**config.mk**
```make
export PLATFORM = ihp-sg13g2
export DESIGN_NAME = nibble_serial_adder
export DESIGN_NICKNAME = d
export VERILOG_FILES = /design/src/rtl/nibble_serial_adder.sv
export SDC_FILE = /design/constraint.sdc
export NUM_CORES = 1
export LEC_CHECK = 0
export BUFFER_PORTS_ARGS = -buffer_cell sg13g2_buf_2
export CORE_MARGIN = 24
export CORE_UTILIZATION = 45
export DETAILED_ROUTE_END_ITERATION = 8
export GPL_ROUTABILITY_DRIVEN = 1
export PLACE_DENSITY = 0.71
export SLEW_MARGIN = 15
export SYNTH_ARGS = -nofsm -noshare
export SYNTH_HDL_FRONTEND = slang
export SYNTH_SLANG_ARGS = --single-unit
```
**constraint.sdc**
```tcl
create_clock -name clk -period 2.82 [get_ports clk]
set_clock_uncertainty 0.1 [all_clocks]
set_input_delay 0.564 -clock clk [delete_from_list [all_inputs] [get_ports clk]]
set_output_delay 0.564 -clock clk [all_outputs]
set_load 0.005 [all_outputs]
```
**src/rtl/nibble_serial_adder.sv**
```systemverilog
// nibble_serial_adder
// Multi-word add controller that drives an external 4-bit ripple adder one
// nibble per cycle, LSB nibble first. The carry is chained through a register,
// and the wide result is presented on a valid/ready output handshake.
// Optional feature macro: NIBBLE_SERIAL_ADDER_OVF_EN adds the out_ovf port,
// which reports signed two's-complement overflow of the W-bit add.

`timescale 1ns/1ps

module nibble_serial_adder #(
    parameter int NIBBLES = 4
) (
    input  logic                   clk,
    input  logic                   rst_n,
    input  logic                   in_valid,
    output logic                   in_ready,
    input  logic [4*NIBBLES-1:0]   in_a,
    input  logic [4*NIBBLES-1:0]   in_b,
    input  logic                   in_cin,
    output logic                   out_valid,
    input  logic                   out_ready,
    output logic [4*NIBBLES-1:0]   out_sum,
    output logic                   out_cout,
    output logic [3:0]             add_a,
    output logic [3:0]             add_b,
    output logic                   add_cin,
    input  logic [3:0]             add_sum,
    input  logic                   add_cout
`ifdef NIBBLE_SERIAL_ADDER_OVF_EN
    ,
    output logic                   out_ovf
`endif
);

    localparam int W  = 4 * NIBBLES;
    localparam int CW = (NIBBLES > 1) ? $clog2(NIBBLES) : 1;
    localparam logic [CW-1:0] LAST_CNT = CW'(NIBBLES - 1);

    typedef enum logic [1:0] {
        IDLE = 2'd0,
        RUN  = 2'd1,
        DONE = 2'd2
    } state_t;

    state_t          state_reg;
    state_t          state_next;

    logic [W-1:0]    a_sh_reg;
    logic [W-1:0]    b_sh_reg;
    logic            carry_reg;
    logic [CW-1:0]   cnt_reg;
    logic [W-1:0]    out_sum_reg;
    logic            out_cout_reg;

    // Full result as it would look if the current RUN cycle were the last one:
    // the nibble being added now sits on top of the nibbles already collected.
    logic [W-1:0]    sum_full;

    logic            accept;
    logic            run_step;
    logic            last_step;

    assign accept    = in_valid & in_ready;
    assign run_step  = (state_reg == RUN);
    assign last_step = run_step & (cnt_reg == LAST_CNT);

    assign out_sum   = out_sum_reg;
    assign out_cout  = out_cout_reg;

    // State register
    always_ff @(posedge clk or negedge rst_n) begin
        if (!rst_n) begin
            state_reg <= IDLE;
        end else begin
            state_reg <= state_next;
        end
    end

    // Next-state logic, handshake outputs and adder drive
    always_comb begin
        state_next = state_reg;
        in_ready   = 1'b0;
        out_valid  = 1'b0;
        add_a      = 4'd0;
        add_b      = 4'd0;
        add_cin    = 1'b0;
        case (state_reg)
            IDLE: begin
                in_ready = 1'b1;
                if (in_valid) begin
                    state_next = RUN;
                end
            end
            RUN: begin
                add_a   = a_sh_reg[3:0];
                add_b   = b_sh_reg[3:0];
                add_cin = carry_reg;
                if (cnt_reg == LAST_CNT) begin
                    state_next = DONE;
                end
            end
            DONE: begin
                out_valid = 1'b1;
                if (out_ready) begin
                    state_next = IDLE;
                end
            end
            default: begin
                state_next = IDLE;
            end
        endcase
    end

    // Operand shift registers: load on accept, drop the consumed nibble each RUN cycle
    always_ff @(posedge clk or negedge rst_n) begin
        if (!rst_n) begin
            a_sh_reg <= '0;
            b_sh_reg <= '0;
        end else if (accept) begin
            a_sh_reg <= in_a;
            b_sh_reg <= in_b;
        end else if (run_step) begin
            a_sh_reg <= a_sh_reg >> 4;
            b_sh_reg <= b_sh_reg >> 4;
        end
    end

    // Carry chain register: seeded with in_cin, then the adder's carry-out
    always_ff @(posedge clk or negedge rst_n) begin
        if (!rst_n) begin
            carry_reg <= 1'b0;
        end else if (accept) begin
            carry_reg <= in_cin;
        end else if (run_step) begin
            carry_reg <= add_cout;
        end
    end

    // Nibble counter: position of the nibble being added in RUN
    always_ff @(posedge clk or negedge rst_n) begin
        if (!rst_n) begin
            cnt_reg <= '0;
        end else if (accept) begin
            cnt_reg <= '0;
        end else if (run_step && !last_step) begin
            cnt_reg <= cnt_reg + CW'(1);
        end
    end

    // Partial-result collection. A single-nibble build has nothing to collect,
    // so the adder output is the whole result.
    generate
        if (NIBBLES == 1) begin : g_single
            assign sum_full = add_sum;
        end else begin : g_multi
            logic [W-5:0] partial_reg;

            assign sum_full = {add_sum, partial_reg};

            // Shift each finished nibble in from the top so nibble 0 ends at the bottom
            always_ff @(posedge clk or negedge rst_n) begin
                if (!rst_n) begin
                    partial_reg <= '0;
                end else if (accept) begin
                    partial_reg <= '0;
                end else if (run_step) begin
                    partial_reg <= sum_full[W-1:4];
                end
            end
        end
    endgenerate

    // Result registers: only updated when a new result completes, so the
    // previous result stays visible through the next RUN phase
    always_ff @(posedge clk or negedge rst_n) begin
        if (!rst_n) begin
            out_sum_reg  <= '0;
            out_cout_reg <= 1'b0;
        end else if (last_step) begin
            out_sum_reg  <= sum_full;
            out_cout_reg <= add_cout;
        end
    end

`ifdef NIBBLE_SERIAL_ADDER_OVF_EN
    logic a_msb_reg;
    logic b_msb_reg;
    logic out_ovf_reg;

    assign out_ovf = out_ovf_reg;

    // Operand sign bits, captured at accept because the shift registers lose them
    always_ff @(posedge clk or negedge rst_n) begin
        if (!rst_n) begin
            a_msb_reg <= 1'b0;
            b_msb_reg <= 1'b0;
        end else if (accept) begin
            a_msb_reg <= in_a[W-1];
            b_msb_reg <= in_b[W-1];
        end
    end

    // Signed overflow: like-signed operands giving a differently signed result
    always_ff @(posedge clk or negedge rst_n) begin
        if (!rst_n) begin
            out_ovf_reg <= 1'b0;
        end else if (last_step) begin
            out_ovf_reg <= (a_msb_reg == b_msb_reg) && (add_sum[3] != a_msb_reg);
        end
    end
`endif

endmodule
```
**ihp-sg13g2_excerpts/config.mk**
```make
# From ihp-sg13g2/config.mk (excerpt)
# A value set with ?= is a default, which the design's own settings replace.
export DONT_USE_CELLS += \
sg13g2_lgcp_1 \
sg13g2_sighold \
sg13g2_slgcp_1 \
sg13g2_dfrbp_2
export IO_PLACER_V ?= Metal2
export IO_PLACER_H ?= Metal3
export CORE_MARGIN ?= 17.5
export PLACE_DENSITY ?= 0.65
export MIN_ROUTING_LAYER    ?= Metal2
export MAX_ROUTING_LAYER    ?= Metal5
```
**ihp-sg13g2_excerpts/tech.lef**
```lef
# From ihp-sg13g2/lef/sg13g2_tech.lef (excerpt)
LAYER Metal2
  TYPE ROUTING ;
  DIRECTION VERTICAL ;
  PITCH 0.48 ;
  WIDTH 0.20 ;
END Metal2
LAYER Metal3
  TYPE ROUTING ;
  DIRECTION HORIZONTAL ;
  PITCH 0.42 ;
  WIDTH 0.20 ;
END Metal3
LAYER Metal4
  TYPE ROUTING ;
  DIRECTION VERTICAL ;
  PITCH 0.48 ;
  WIDTH 0.20 ;
END Metal4
LAYER Metal5
  TYPE ROUTING ;
  DIRECTION HORIZONTAL ;
  PITCH 0.42 ;
  WIDTH 0.20 ;
END Metal5
# From ihp-sg13g2/lef/sg13g2_stdcell.lef (excerpt)
SITE CoreSite
  CLASS CORE ;
  SIZE 0.48 BY 3.78 ;
END CoreSite
```
**ihp-sg13g2_excerpts/setRC.tcl**
```tcl
# From ihp-sg13g2/setRC.tcl (excerpt)
# kohm/um and pF/um, for estimates until the routed wires are extracted.
set_layer_rc -layer Metal2 -resistance 2.53519E-03 -capacitance 1.69121E-04
set_layer_rc -layer Metal3 -resistance 1.54329E-03 -capacitance 1.82832E-04
set_layer_rc -layer Metal4 -resistance 6.31424E-04 -capacitance 1.66454E-04
set_layer_rc -layer Metal5 -resistance 6.84051E-04 -capacitance 8.57431E-05
set_wire_rc -signal -resistance 2.07259E-03 -capacitance 1.73072E-04
set_wire_rc -clock -resistance 2.48603E-03 -capacitance 1.44812E-04
```
**ihp-sg13g2_excerpts/cells.lib**
```liberty
/* An excerpt, not the whole library; the values are those that the flow read. It holds, for a
   selection of cell families, the type with the most total area after synthesis of the first run.
   It also covers part of the worst setup path after layout of the first run. Delay tables are given
   for some arcs of that path, cut to the rows and columns near its slews and loads. Everything else
   is left out. */
/* ihp-sg13g2/lib/sg13g2_stdcell_typ_1p20V_25C.lib */
library (sg13g2_stdcell_typ_1p20V_25C) {
  delay_model : table_lookup;
  capacitive_load_unit (1,pf);
  leakage_power_unit : "1pW";
  time_unit : "1ns";
  voltage_unit : "1V";
  nom_temperature : 25;
  nom_voltage : 1.2;
  operating_conditions (sg13g2_stdcell_typ_1p20V_25C) {
    process : 1;
    temperature : 25;
    voltage : 1.2;
  }
  lu_table_template (TIMING_DELAY_7x7ds1) {
    variable_1 : input_net_transition;
    variable_2 : total_output_net_capacitance;
  }
  cell (sg13g2_a22oi_1) {
    area : 10.8486;
    cell_leakage_power : 138.865;
    pin (Y) {
      direction : "output";
      function : "!((A1*A2)+(B1*B2))";
    }
    pin (A1) {
      direction : "input";
      capacitance : 0.00310361;
    }
    pin (A2) {
      direction : "input";
      capacitance : 0.00309569;
    }
    pin (B1) {
      direction : "input";
      capacitance : 0.00303787;
    }
    pin (B2) {
      direction : "input";
      capacitance : 0.00301539;
    }
  }
  cell (sg13g2_and2_1) {
    area : 9.072;
    pin (X) {
      direction : "output";
      function : "(A*B)";
      timing () {
        related_pin : "B";
        timing_sense : positive_unate;
        timing_type : combinational;
        cell_rise (TIMING_DELAY_7x7ds1) {
          index_1 ("0.0186, 0.0966, 0.174");
          index_2 ("0.001, 0.0234, 0.039");
          values ( \
            "0.0708644, 0.139707, 0.183297", \
            "0.101782, 0.171414, 0.21506", \
            "0.12286, 0.19369, 0.237393" \
          );
        }
      }
    }
    pin (A) {
      direction : "input";
      capacitance : 0.00254256;
    }
    pin (B) {
      direction : "input";
      capacitance : 0.00253612;
    }
  }
  cell (sg13g2_buf_1) {
    area : 7.2576;
    pin (X) {
      direction : "output";
      function : "A";
      timing () {
        related_pin : "A";
        timing_sense : positive_unate;
        timing_type : combinational;
        cell_rise (TIMING_DELAY_7x7ds1) {
          index_1 ("0.0966, 0.174");
          index_2 ("0.0234, 0.039, 0.0648");
          values ( \
            "0.149228, 0.192875, 0.26469", \
            "0.170779, 0.214343, 0.286279" \
          );
        }
      }
    }
    pin (A) {
      direction : "input";
      capacitance : 0.00226339;
    }
  }
  cell (sg13g2_buf_2) {
    area : 9.072;
    pin (X) {
      direction : "output";
      function : "A";
      timing () {
        related_pin : "A";
        timing_sense : positive_unate;
        timing_type : combinational;
        cell_rise (TIMING_DELAY_7x7ds1) {
          index_1 ("0.0186, 0.0966, 0.174");
          index_2 ("0.001, 0.0468, 0.078");
          values ( \
            "0.0560683, 0.126202, 0.169967", \
            "0.0935084, 0.164723, 0.20844", \
            "0.117733, 0.190429, 0.234213" \
          );
        }
      }
    }
    pin (A) {
      direction : "input";
      capacitance : 0.00261926;
    }
  }
  cell (sg13g2_dfrbpq_1) {
    area : 48.9888;
    cell_leakage_power : 510.516;
    pin (Q) {
      direction : "output";
      function : "IQ";
      timing () {
        related_pin : "CLK";
        timing_sense : non_unate;
        timing_type : rising_edge;
        cell_rise (TIMING_DELAY_7x7ds1) {
          index_1 ("0.0186, 0.0966");
          index_2 ("0.001, 0.0234, 0.039");
          values ( \
            "0.156312, 0.221556, 0.264872", \
            "0.193883, 0.259702, 0.303134" \
          );
        }
      }
    }
    pin (CLK) {
      direction : "input";
      capacitance : 0.00276968;
    }
    pin (D) {
      direction : "input";
      capacitance : 0.00141962;
    }
    pin (RESET_B) {
      direction : "input";
      capacitance : 0.00508666;
    }
    ff (IQ,IQN) {
      clear : "RESET_B'";
      clocked_on : "CLK";
      next_state : "D";
    }
  }
  cell (sg13g2_mux2_1) {
    area : 18.144;
    cell_leakage_power : 246.339;
    pin (X) {
      direction : "output";
      function : "(!S*A0)+(S*A1)";
    }
    pin (A0) {
      direction : "input";
      capacitance : 0.00278055;
    }
    pin (A1) {
      direction : "input";
      capacitance : 0.00288461;
    }
    pin (S) {
      direction : "input";
      capacitance : 0.00505031;
    }
  }
  cell (sg13g2_nor2b_1) {
    area : 9.072;
    cell_leakage_power : 130.258;
    pin (Y) {
      direction : "output";
      function : "!(A+!B_N)";
    }
    pin (A) {
      direction : "input";
      capacitance : 0.00292348;
    }
    pin (B_N) {
      direction : "input";
      capacitance : 0.00226593;
    }
  }
  cell (sg13g2_nor2b_2) {
    area : 12.7008;
    pin (Y) {
      direction : "output";
      function : "!(A+!B_N)";
      timing () {
        related_pin : "B_N";
        timing_sense : positive_unate;
        timing_type : combinational;
        cell_rise (TIMING_DELAY_7x7ds1) {
          index_1 ("0.0186, 0.0966, 0.174");
          index_2 ("0.001, 0.0468");
          values ( \
            "0.0785573, 0.213982", \
            "0.116584, 0.252127", \
            "0.14183, 0.278166" \
          );
        }
      }
    }
    pin (A) {
      direction : "input";
      capacitance : 0.00567165;
    }
    pin (B_N) {
      direction : "input";
      capacitance : 0.00268047;
    }
  }
}
```
Word level (Yosys, flattened, before mapping)
Index checks and enable logic that the tools add are counted.
{"block": "word_totals", "word_cells": 42, "out_inout_bits": 28, "inputBits": 42, "register_bits": 66}
{"block": "op_classes", "eq_ne": 6, "add_sub_neg": 1, "mux": 19, "bitwise_logic": 2, "reduce_logical": 6}
{"cell": "$mux W16", "count": 4}
{"cell": "$mux W12", "count": 2}
{"cell": "$mux W2", "count": 5}
{"cell": "$mux W4", "count": 2}
{"cell": "$pmux W2 S3", "count": 1}
{"cell": "$mux W1", "count": 5}
{"cell": "$eq A2 B2 Y1 const B", "count": 2}
{"cell": "$ne A2 B2 Y1 const B", "count": 2}
{"cell": "$reduce_bool A2 Y1", "count": 2}
{"cell": "$reduce_and A3 Y1", "count": 1}
{"cell": "$add A2 B1 Y2 const B", "count": 1}
{"cell": "$and A1 B1 Y1", "count": 2}
{"cell": "$eq A2 B1 Y1 const B", "count": 1}
{"cell": "$logic_not A2 Y1", "count": 1}
{"cell": "$ne A2 B1 Y1 const B", "count": 1}
{"cell": "$logic_and A1 B1 Y1", "count": 1}
{"cell": "$logic_not A1 Y1", "count": 1}

Depth between registers and ports, before layout
Gate-level depths: netlist of the first run.
{"block": "logic_depth", "ltp_word": 6, "mapped_depth": 6, "mapped_depth_nobuf": 3}

Least setup slack after synthesis of the first run
No wires, ideal clock.
{"block": "synth_timing", "path_type": "register to output", "start": "register state_reg[0]", "end": "output port add_a[0]", "stages_incl_launch_ff": 6, "path_slack_ns": 1.463, "required_time_ns": 2.156, "path_buffers": 3, "t_arrival_ns": 0.693, "path_cell_list": "dfrbpq_1 buf_8 nor2b_2 buf_2 buf_2 and2_1"}
{"block": "synth_via", "elab_chain_len": 2}
{"item": "start, declared", "line": "45", "text": "state_t state_reg;"}
{"item": "start signal, assigned", "line": "75", "text": "state_reg <= state_next;"}
{"item": "$eq A2 B1 Y1", "line": "87", "text": "case (state_reg)"}
{"item": "$mux W4", "line": "87"}
{"item": "end, declared", "line": "24", "text": "output logic [3:0] add_a,"}
No other way between the ends.

Worst setup path in the final report of the first run
{"block": "layout_timing", "start": "register state_reg[0]", "end": "output port add_b[2]"}
{"block": "layout_via", "elab_chain_len": 2}
{"item": "$eq A2 B1 Y1", "line": "87"}
{"item": "$mux W4", "line": "87"}
{"item": "end, declared", "line": "25", "text": "output logic [3:0] add_b,"}
No other way between the ends.

The excerpt's cells in the synthesized netlist of the first run
{"lib_cell": "dfrbpq_1", "count": 66, "total_area_um2": 3233.3}
{"lib_cell": "a22oi_1", "count": 42, "total_area_um2": 455.6}
{"lib_cell": "mux2_1", "count": 17, "total_area_um2": 308.4}
{"lib_cell": "nor2b_1", "count": 22, "total_area_um2": 199.6}
{"lib_cell": "and2_1", "count": 21, "total_area_um2": 190.5}
{"lib_cell": "buf_1", "count": 14, "total_area_um2": 101.6}
{"lib_cell": "buf_2", "count": 4, "total_area_um2": 36.3}
{"lib_cell": "nor2b_2", "count": 1, "total_area_um2": 12.7}
{"lib_cell": "types not in the excerpt (12)", "count": 100, "total_area_um2": 901.8}
{"lib_cell": "all cells", "count": 287, "total_area_um2": 5439.8}

Slew, load and delay along the final worst setup path of the first run
With extracted wires. A load is pins plus wire; the timer also models wire resistance, so a delay can differ from the table's value at that load.
{"block": "layout_path_start", "path_type": "register to output", "launch_clk_at_ns": 0.3282}
{"lib_cell": "dfrbpq_1", "pins": "CLK->Q", "edge_in_out": "rise->rise", "wire_delay_in_ns": 0.0000, "in_slew_ns": 0.0326, "load_pF": 0.0348, "cell_delay_ns": 0.2596}
{"lib_cell": "nor2b_2", "pins": "B_N->Y", "edge_in_out": "rise->rise", "wire_delay_in_ns": 0.0002, "in_slew_ns": 0.1464, "load_pF": 0.0245, "cell_delay_ns": 0.2026}
{"lib_cell": "buf_1", "pins": "A->X", "edge_in_out": "rise->rise", "wire_delay_in_ns": 0.0001, "in_slew_ns": 0.1225, "load_pF": 0.0352, "cell_delay_ns": 0.1890}
{"lib_cell": "buf_1", "pins": "A->X", "edge_in_out": "rise->rise", "wire_delay_in_ns": 0.0002, "in_slew_ns": 0.1490, "load_pF": 0.0330, "cell_delay_ns": 0.1904}
{"lib_cell": "and2_1", "pins": "B->X", "edge_in_out": "rise->rise", "wire_delay_in_ns": 0.0006, "in_slew_ns": 0.1407, "load_pF": 0.0084, "cell_delay_ns": 0.1369}
{"lib_cell": "buf_2", "pins": "A->X", "edge_in_out": "rise->rise", "wire_delay_in_ns": 0.0001, "in_slew_ns": 0.0478, "load_pF": 0.0099, "cell_delay_ns": 0.0838}
{"block": "layout_path_end", "t_arrival_ns": 1.3919, "required_time_ns": 2.1560, "path_slack_ns": 0.7641}

==> results of run 1 <==
==> final timing paths <==
path / startpoint / endpoint / depth (start not counted)
max reg2reg: state_reg[0] / out_sum[7] / 5
min: b_sh_reg[15] / b_sh_reg[15] / 2
max in group asynchronous: rst_n / out_sum[3] / 4
min reg2reg: b_sh_reg[15] / b_sh_reg[15] / 2
min in group asynchronous: rst_n / a_sh_reg[7] / 1
max: state_reg[0] / add_b[2] / 5
==> routing by layer <==
metal   global-route usage [%]  vias up  wire (um)
Metal1                       -     1260          -
Metal2                   14.32     1004       5451
Metal3                   9.323       35       4608
Metal4                  0.2045        0        211
Metal5                       0        -          0
==> report_power, final <==
part           internal [mW]  switching, mW
combinational          0.458          0.430
sequential              1.85          0.168
clock                  0.442          0.267
total                   2.75          0.865
==> Yosys cell counts (all sizes together) <==
library cell  count  share of area, %
buf              21               3.8
o21ai            18               3.0
dfrbpq           66                59
nand3             9               1.5
nand2            27               3.6
nor2b            23               3.9
a22oi            42               8.4
mux2             17               5.7
a221oi            1              0.27
a21o             12               2.8
nor2              3              0.47
or2               1              0.17
nand2b           11               1.8
and3              1              0.23
and2             21               3.5
inv              14               1.4
==> cell families (layout without fill, tap and decap cells) <==
group | Yosys count | count (layout) | synth area share (%)
simple gates | 96 | 96 | 15.21
compound gates | 73 | 73 | 14.45
flops | 66 | 66 | 59.44
buf+inv | 35 | 148 | 5.237
mux | 17 | 17 | 5.670
==> critical path, stage by stage, from the launching register on <==
cell	delay, ns
dfrbpq_1	0.26
nor2b_2	0.20
buf_1	0.19
buf_1	0.19
and2_1	0.14
buf_2	0.08
==> cells in the final DEF (no fill, tap or decap) <==
cell type / count
nor2_2: 1
a221oi_1: 1
a22oi_1: 42
buf_1: 34
buf_2: 69
o21ai_1: 18
dfrbpq_1: 66
buf_8: 16
inv_1: 28
nand2_1: 27
or2_1: 1
buf_4: 1
mux2_1: 17
nor2_1: 2
nor2b_2: 1
nor2b_1: 22
and3_1: 1
nand2b_1: 11
a21o_1: 12
nand3_1: 9
and2_1: 21
==> per-stage QoR <==
stage	instances	cell area (um^2)	util, %	setup slack (ns)	total power, mW
finish	400	6574	56.50	0.7641	3.620
global route	400	6574	56.50	0.6503	3.836
CTS	400	6574	56.50	0.7365	3.659
detailed placement	369	6105	52.48	1.042	2.942
global placement	369	6105	52.48	1.076	2.904
floorplan	287	5441	-	1.463	2.624
==> cell type report <==
cell class              count  share of cell area, %
repair buffers            103                  13.28
multi-input cells         186                  29.26
clock buffers              17                  5.962
clock inverters            14                  1.159
flip-flops and latches     66                  49.19
inverters                  14                  1.159
==> impl_metrics.json, run 1 <==
{
  "crit_path_max_fanout": 8,
  "relSlewSlack_pct": 85.95,
  "cp-end-kind": "output pin",
  "maxCapViolations": 0,
  "startpoint_type": "flip-flop",
  "grt_start_max_net_pins": 17,
  "area_growth_pct": 20.81,
  "holdBufCountCts": 0,
  "start_util_pct": 46.77,
  "setup-tns-final_ns": 0,
  "wirelength_mm": 10.27,
  "synth_fp_nets": 329,
  "gr-usage-all-layers_pct": 5.815,
  "ys_ff_latch": 66,
  "ys_seq_area_share_pct": 59.44,
  "drtIter0Drc": 149,
  "post-route-min-period_ns": 2.056,
  "chipWidth_um": 158.0,
  "cts_buffers": 17,
  "rrSetupSlack_ns": 1.22,
  "nFillCells": 640,
  "drv_slew": 0,
  "drtAntennaViolNets": 0,
  "leakage_nw": 355.7,
  "worstPathArrival_ns": 1.39,
  "hold_ws_ns": 0.1941,
  "mappedNetlistArea_mm2": 0.005441,
  "cts_tree": "built",
  "rows": 28,
  "max-vdd-ir-drop_mv": 3.777,
  "seq_area_mm2": 0.003233,
  "violations": "fanout limit",
  "synth_warnings": 1,
  "cts_setup_buffers": 0,
  "firstDrtPassIters": 4,
  "cts-resized-gates": 0,
  "postSynthCellCount": 287,
  "pin_count": 70,
  "core_mm2": 0.01163,
  "n_antenna_cell": 0,
  "clk_latency_ns": 0.33,
  "setup_violations": 0,
  "wl_per_cell_um": 25.68,
  "cp.required_ns": 2.16,
  "path_class": "flip-flop to output pin",
  "finalHoldViolCount": 0,
  "tightest_slew_ns": 0.3523,
  "drive_gt1_share_pct": 22.00,
  "drc": 0,
  "die_h_um": 158.0,
  "synth_cell_types": 20,
  "clock_path_buffers": 2,
  "hp-class": "flip-flop to flip-flop",
  "tapCellCount": 0,
  "rsz0062_at_grt": "false",
  "drv_fanout": 1,
  "grt_pass1_wl_mm": 15.83,
  "avgSynthCellArea_um2": 18.96,
  "gp_congestion": 0.4972,
  "final_net_count": 430,
  "ctsHtreeMaxLevel": 4,
  "port_buffers": 69,
  "path_clk_slew_ns": 0.03,
  "post-route-period-util_pct": 72.90,
  "status": "finished with violations",
  "dieArea_mm2": 0.02495,
  "antenna_found_initial": 0,
  "post_drt_via_cell_ratio": 5.748,
  "clock-root-buffer": "buf_4",
  "num_vias": 2299,
  "grt_pass1_vias": 2419,
  "grt_overflow": 0,
  "hpwl_mm": 8.010,
  "timing.fmax_mhz": 486.4,
  "multi_input_area_mm2": 0.001923,
  "powerDensity_mw_per_mm2": 550.6,
  "numClockSinks": 66
}
(Power assumes the default switching activity.)
==> inputs of run 2 (changes only) <==
Clock period 2.82 ns to 2.1 ns, I/O delays scaled along.
==> run 2 against run 1 <==
Compared with the run above:
- the run still ends with fanout limit unresolved
- worst hold slack worse by 0.034 ns
- final area increased by 0.36%
- routed wire length grew 2.3%
- total power increased by 35%
- via count up 2.3%
- setup slack got worse by 0.45 ns
- sequential share of layout area down 0.18 points
- global-route usage grew 0.15 points
- combinational power is 36% higher
- clock power rose by 35%
- die area stayed put
- flip-flop and latch count did not move
- largest cell class unchanged
- largest power group unchanged
==> impl_metrics.json, run 2 (same netlist as run 1, synthesis figures left out) <==
{
  "status": "finished with violations",
  "violations": "fanout limit",
  "nFillCells": 656,
  "final_common_cell": "buf_2",
  "tightest_slew_ns": 0.3544,
  "drtIter0Drc": 133,
  "die_h_um": 158.0,
  "dp_cells": 372,
  "powerDensity_mw_per_mm2": 739.3,
  "rows": 28,
  "holdBufCountCts": 0,
  "grt_pass1_vias": 2490,
  "setup_violations": 0,
  "wl_per_cell_um": 26.08,
  "final_cell_mix": "buf_2 (70), dfrbpq_1 (66), a22oi_1 (42)",
  "hp-class": "input pin to flip-flop",
  "numClockSinks": 66,
  "dieArea_mm2": 0.02495,
  "cts_setup_buffers": 0,
  "drtAntennaViolNets": 0,
  "rrSetupSlack_ns": 0.73,
  "ctsHtreeMaxLevel": 4,
  "cts-resized-gates": 0,
  "drc": 0,
  "relSlewSlack_pct": 85.87,
  "clk_latency_ns": 0.33,
  "num_vias": 2351,
  "cp.required_ns": 1.58,
  "leakage_nw": 349.8,
  "n_antenna_cell": 0,
  "path_class": "flip-flop to output pin",
  "path_clk_slew_ns": 0.03,
  "clock_path_buffers": 2,
  "chipWidth_um": 158.0,
  "gp_congestion": 0.4977,
  "cts_buffers": 17,
  "drive_gt1_share_pct": 22.08,
  "pin_count": 70,
  "crit_top_cell": "buf_1",
  "post_drt_via_cell_ratio": 5.834,
  "drv_fanout": 1,
  "drv_slew": 0,
  "worstPathArrival_ns": 1.26,
  "cts_tree": "built",
  "tapCellCount": 0,
  "r2r_end": "a_sh_reg[8]",
  "hpwl_mm": 8.110,
  "grt_overflow": 0,
  "hp-start": "in_b[15]",
  "setup-tns-final_ns": 0,
  "clock-root-buffer": "buf_4",
  "gr-usage-all-layers_pct": 5.966,
  "antenna_found_initial": 0,
  "max-vdd-ir-drop_mv": 6.341,
  "post-route-min-period_ns": 1.782,
  "cp-end-kind": "output pin",
  "reg2regPathDepth": 7,
  "rr_startpoint": "state_reg[1]",
  "hold-path-cell-count": 3,
  "grt_start_max_net_pins": 17,
  "final_net_count": 433,
  "fin_cells": 403,
  "core_mm2": 0.01163,
  "area_growth_pct": 21.24,
  "finalHoldViolCount": 0,
  "start_util_pct": 46.77,
  "wirelength_mm": 10.51,
  "port_buffers": 69,
  "rsz0062_at_grt": "false",
  "hold_end": "b_sh_reg[15]",
  "slowest_stage": "dfrbpq_1",
  "timing.fmax_mhz": 561.2,
  "firstDrtPassIters": 5,
  "slowest_delay_ns": 0.21,
  "maxCapViolations": 0,
  "grt_pass1_wl_mm": 16.37,
  "crit_chain": "nor2b_2 -> buf_1 -> buf_1 -> and2_1 -> buf_2",
  "startpoint_type": "flip-flop",
  "post-route-period-util_pct": 84.85,
  "crit_path_max_fanout": 7
}
==> run 2: changes by cell type in the layout (fill, tap and decap cells not counted) <==
cell	delta
buf_1	+2
buf_2	+1
==> run 2: area by class of cell <==
cell class | count | area, um^2 | area share, %
clock buffer | 17 | 391.9 | 5.941
sequential | 66 | 3233 | 49.01
inverter | 14 | 76.20 | 1.155
multi-input combinational | 186 | 1923 | 29.15
clock inverter | 14 | 76.20 | 1.155
timing repair buffer | 106 | 896.3 | 13.59
==> run 2: worst max path at each step <==
| stage | start | end | slack, ns |
|---|---|---|---|
| final | state_reg[0] | add_a[1] | 0.32 |
| after global routing | state_reg[0] | add_a[1] | 0.17 |
| after CTS | state_reg[0] | add_a[1] | 0.30 |
| after detailed placement | in_valid | b_sh_reg[13] | 0.58 |
| after global placement | in_valid | b_sh_reg[13] | 0.64 |
| after floorplan | state_reg[0] | add_a[0] | 0.89 |
==> run 2: through the flow <==
stage	util, %	setup WS (ns)	instance area [um^2]	power, mW	hold slack, ns
finish	56.71	0.3181	6597	4.878	0.1597
detailed placement	52.68	0.5754	6129	3.961	0.1831
CTS	56.71	0.2972	6597	4.925	0.1446
global placement	52.68	0.6352	6129	3.909	0.1796
floorplan	-	0.8873	5441	3.524	0.1678
global route	56.71	0.1690	6597	5.175	0.1389
==> run 2: report_power, final <==
part | internal, mW | switching (mW) | total, mW
sequential | 2.49 | 0.219 | 2.71
combinational | 0.620 | 0.592 | 1.21
clock | 0.593 | 0.362 | 0.955
==> run 2: per-layer routing <==
| metal | wire length, um | track usage (%) | up-vias |
|---|---|---|---|
| Metal1 | - | - | 1267 |
| Metal2 | 5760 | 15.12 | 1046 |
| Metal3 | 4598 | 9.395 | 38 |
| Metal4 | 153 | 0 | 0 |
| Metal5 | 0 | 0 | - |
==> run 2: critical path, delay by kind of cell, from the launching register on <==
| family | cells | cell delay (ns) |
|---|---|---|
| buf+inv | 3 | 0.42 |
| simple gates | 2 | 0.31 |
| flops | 1 | 0.21 |
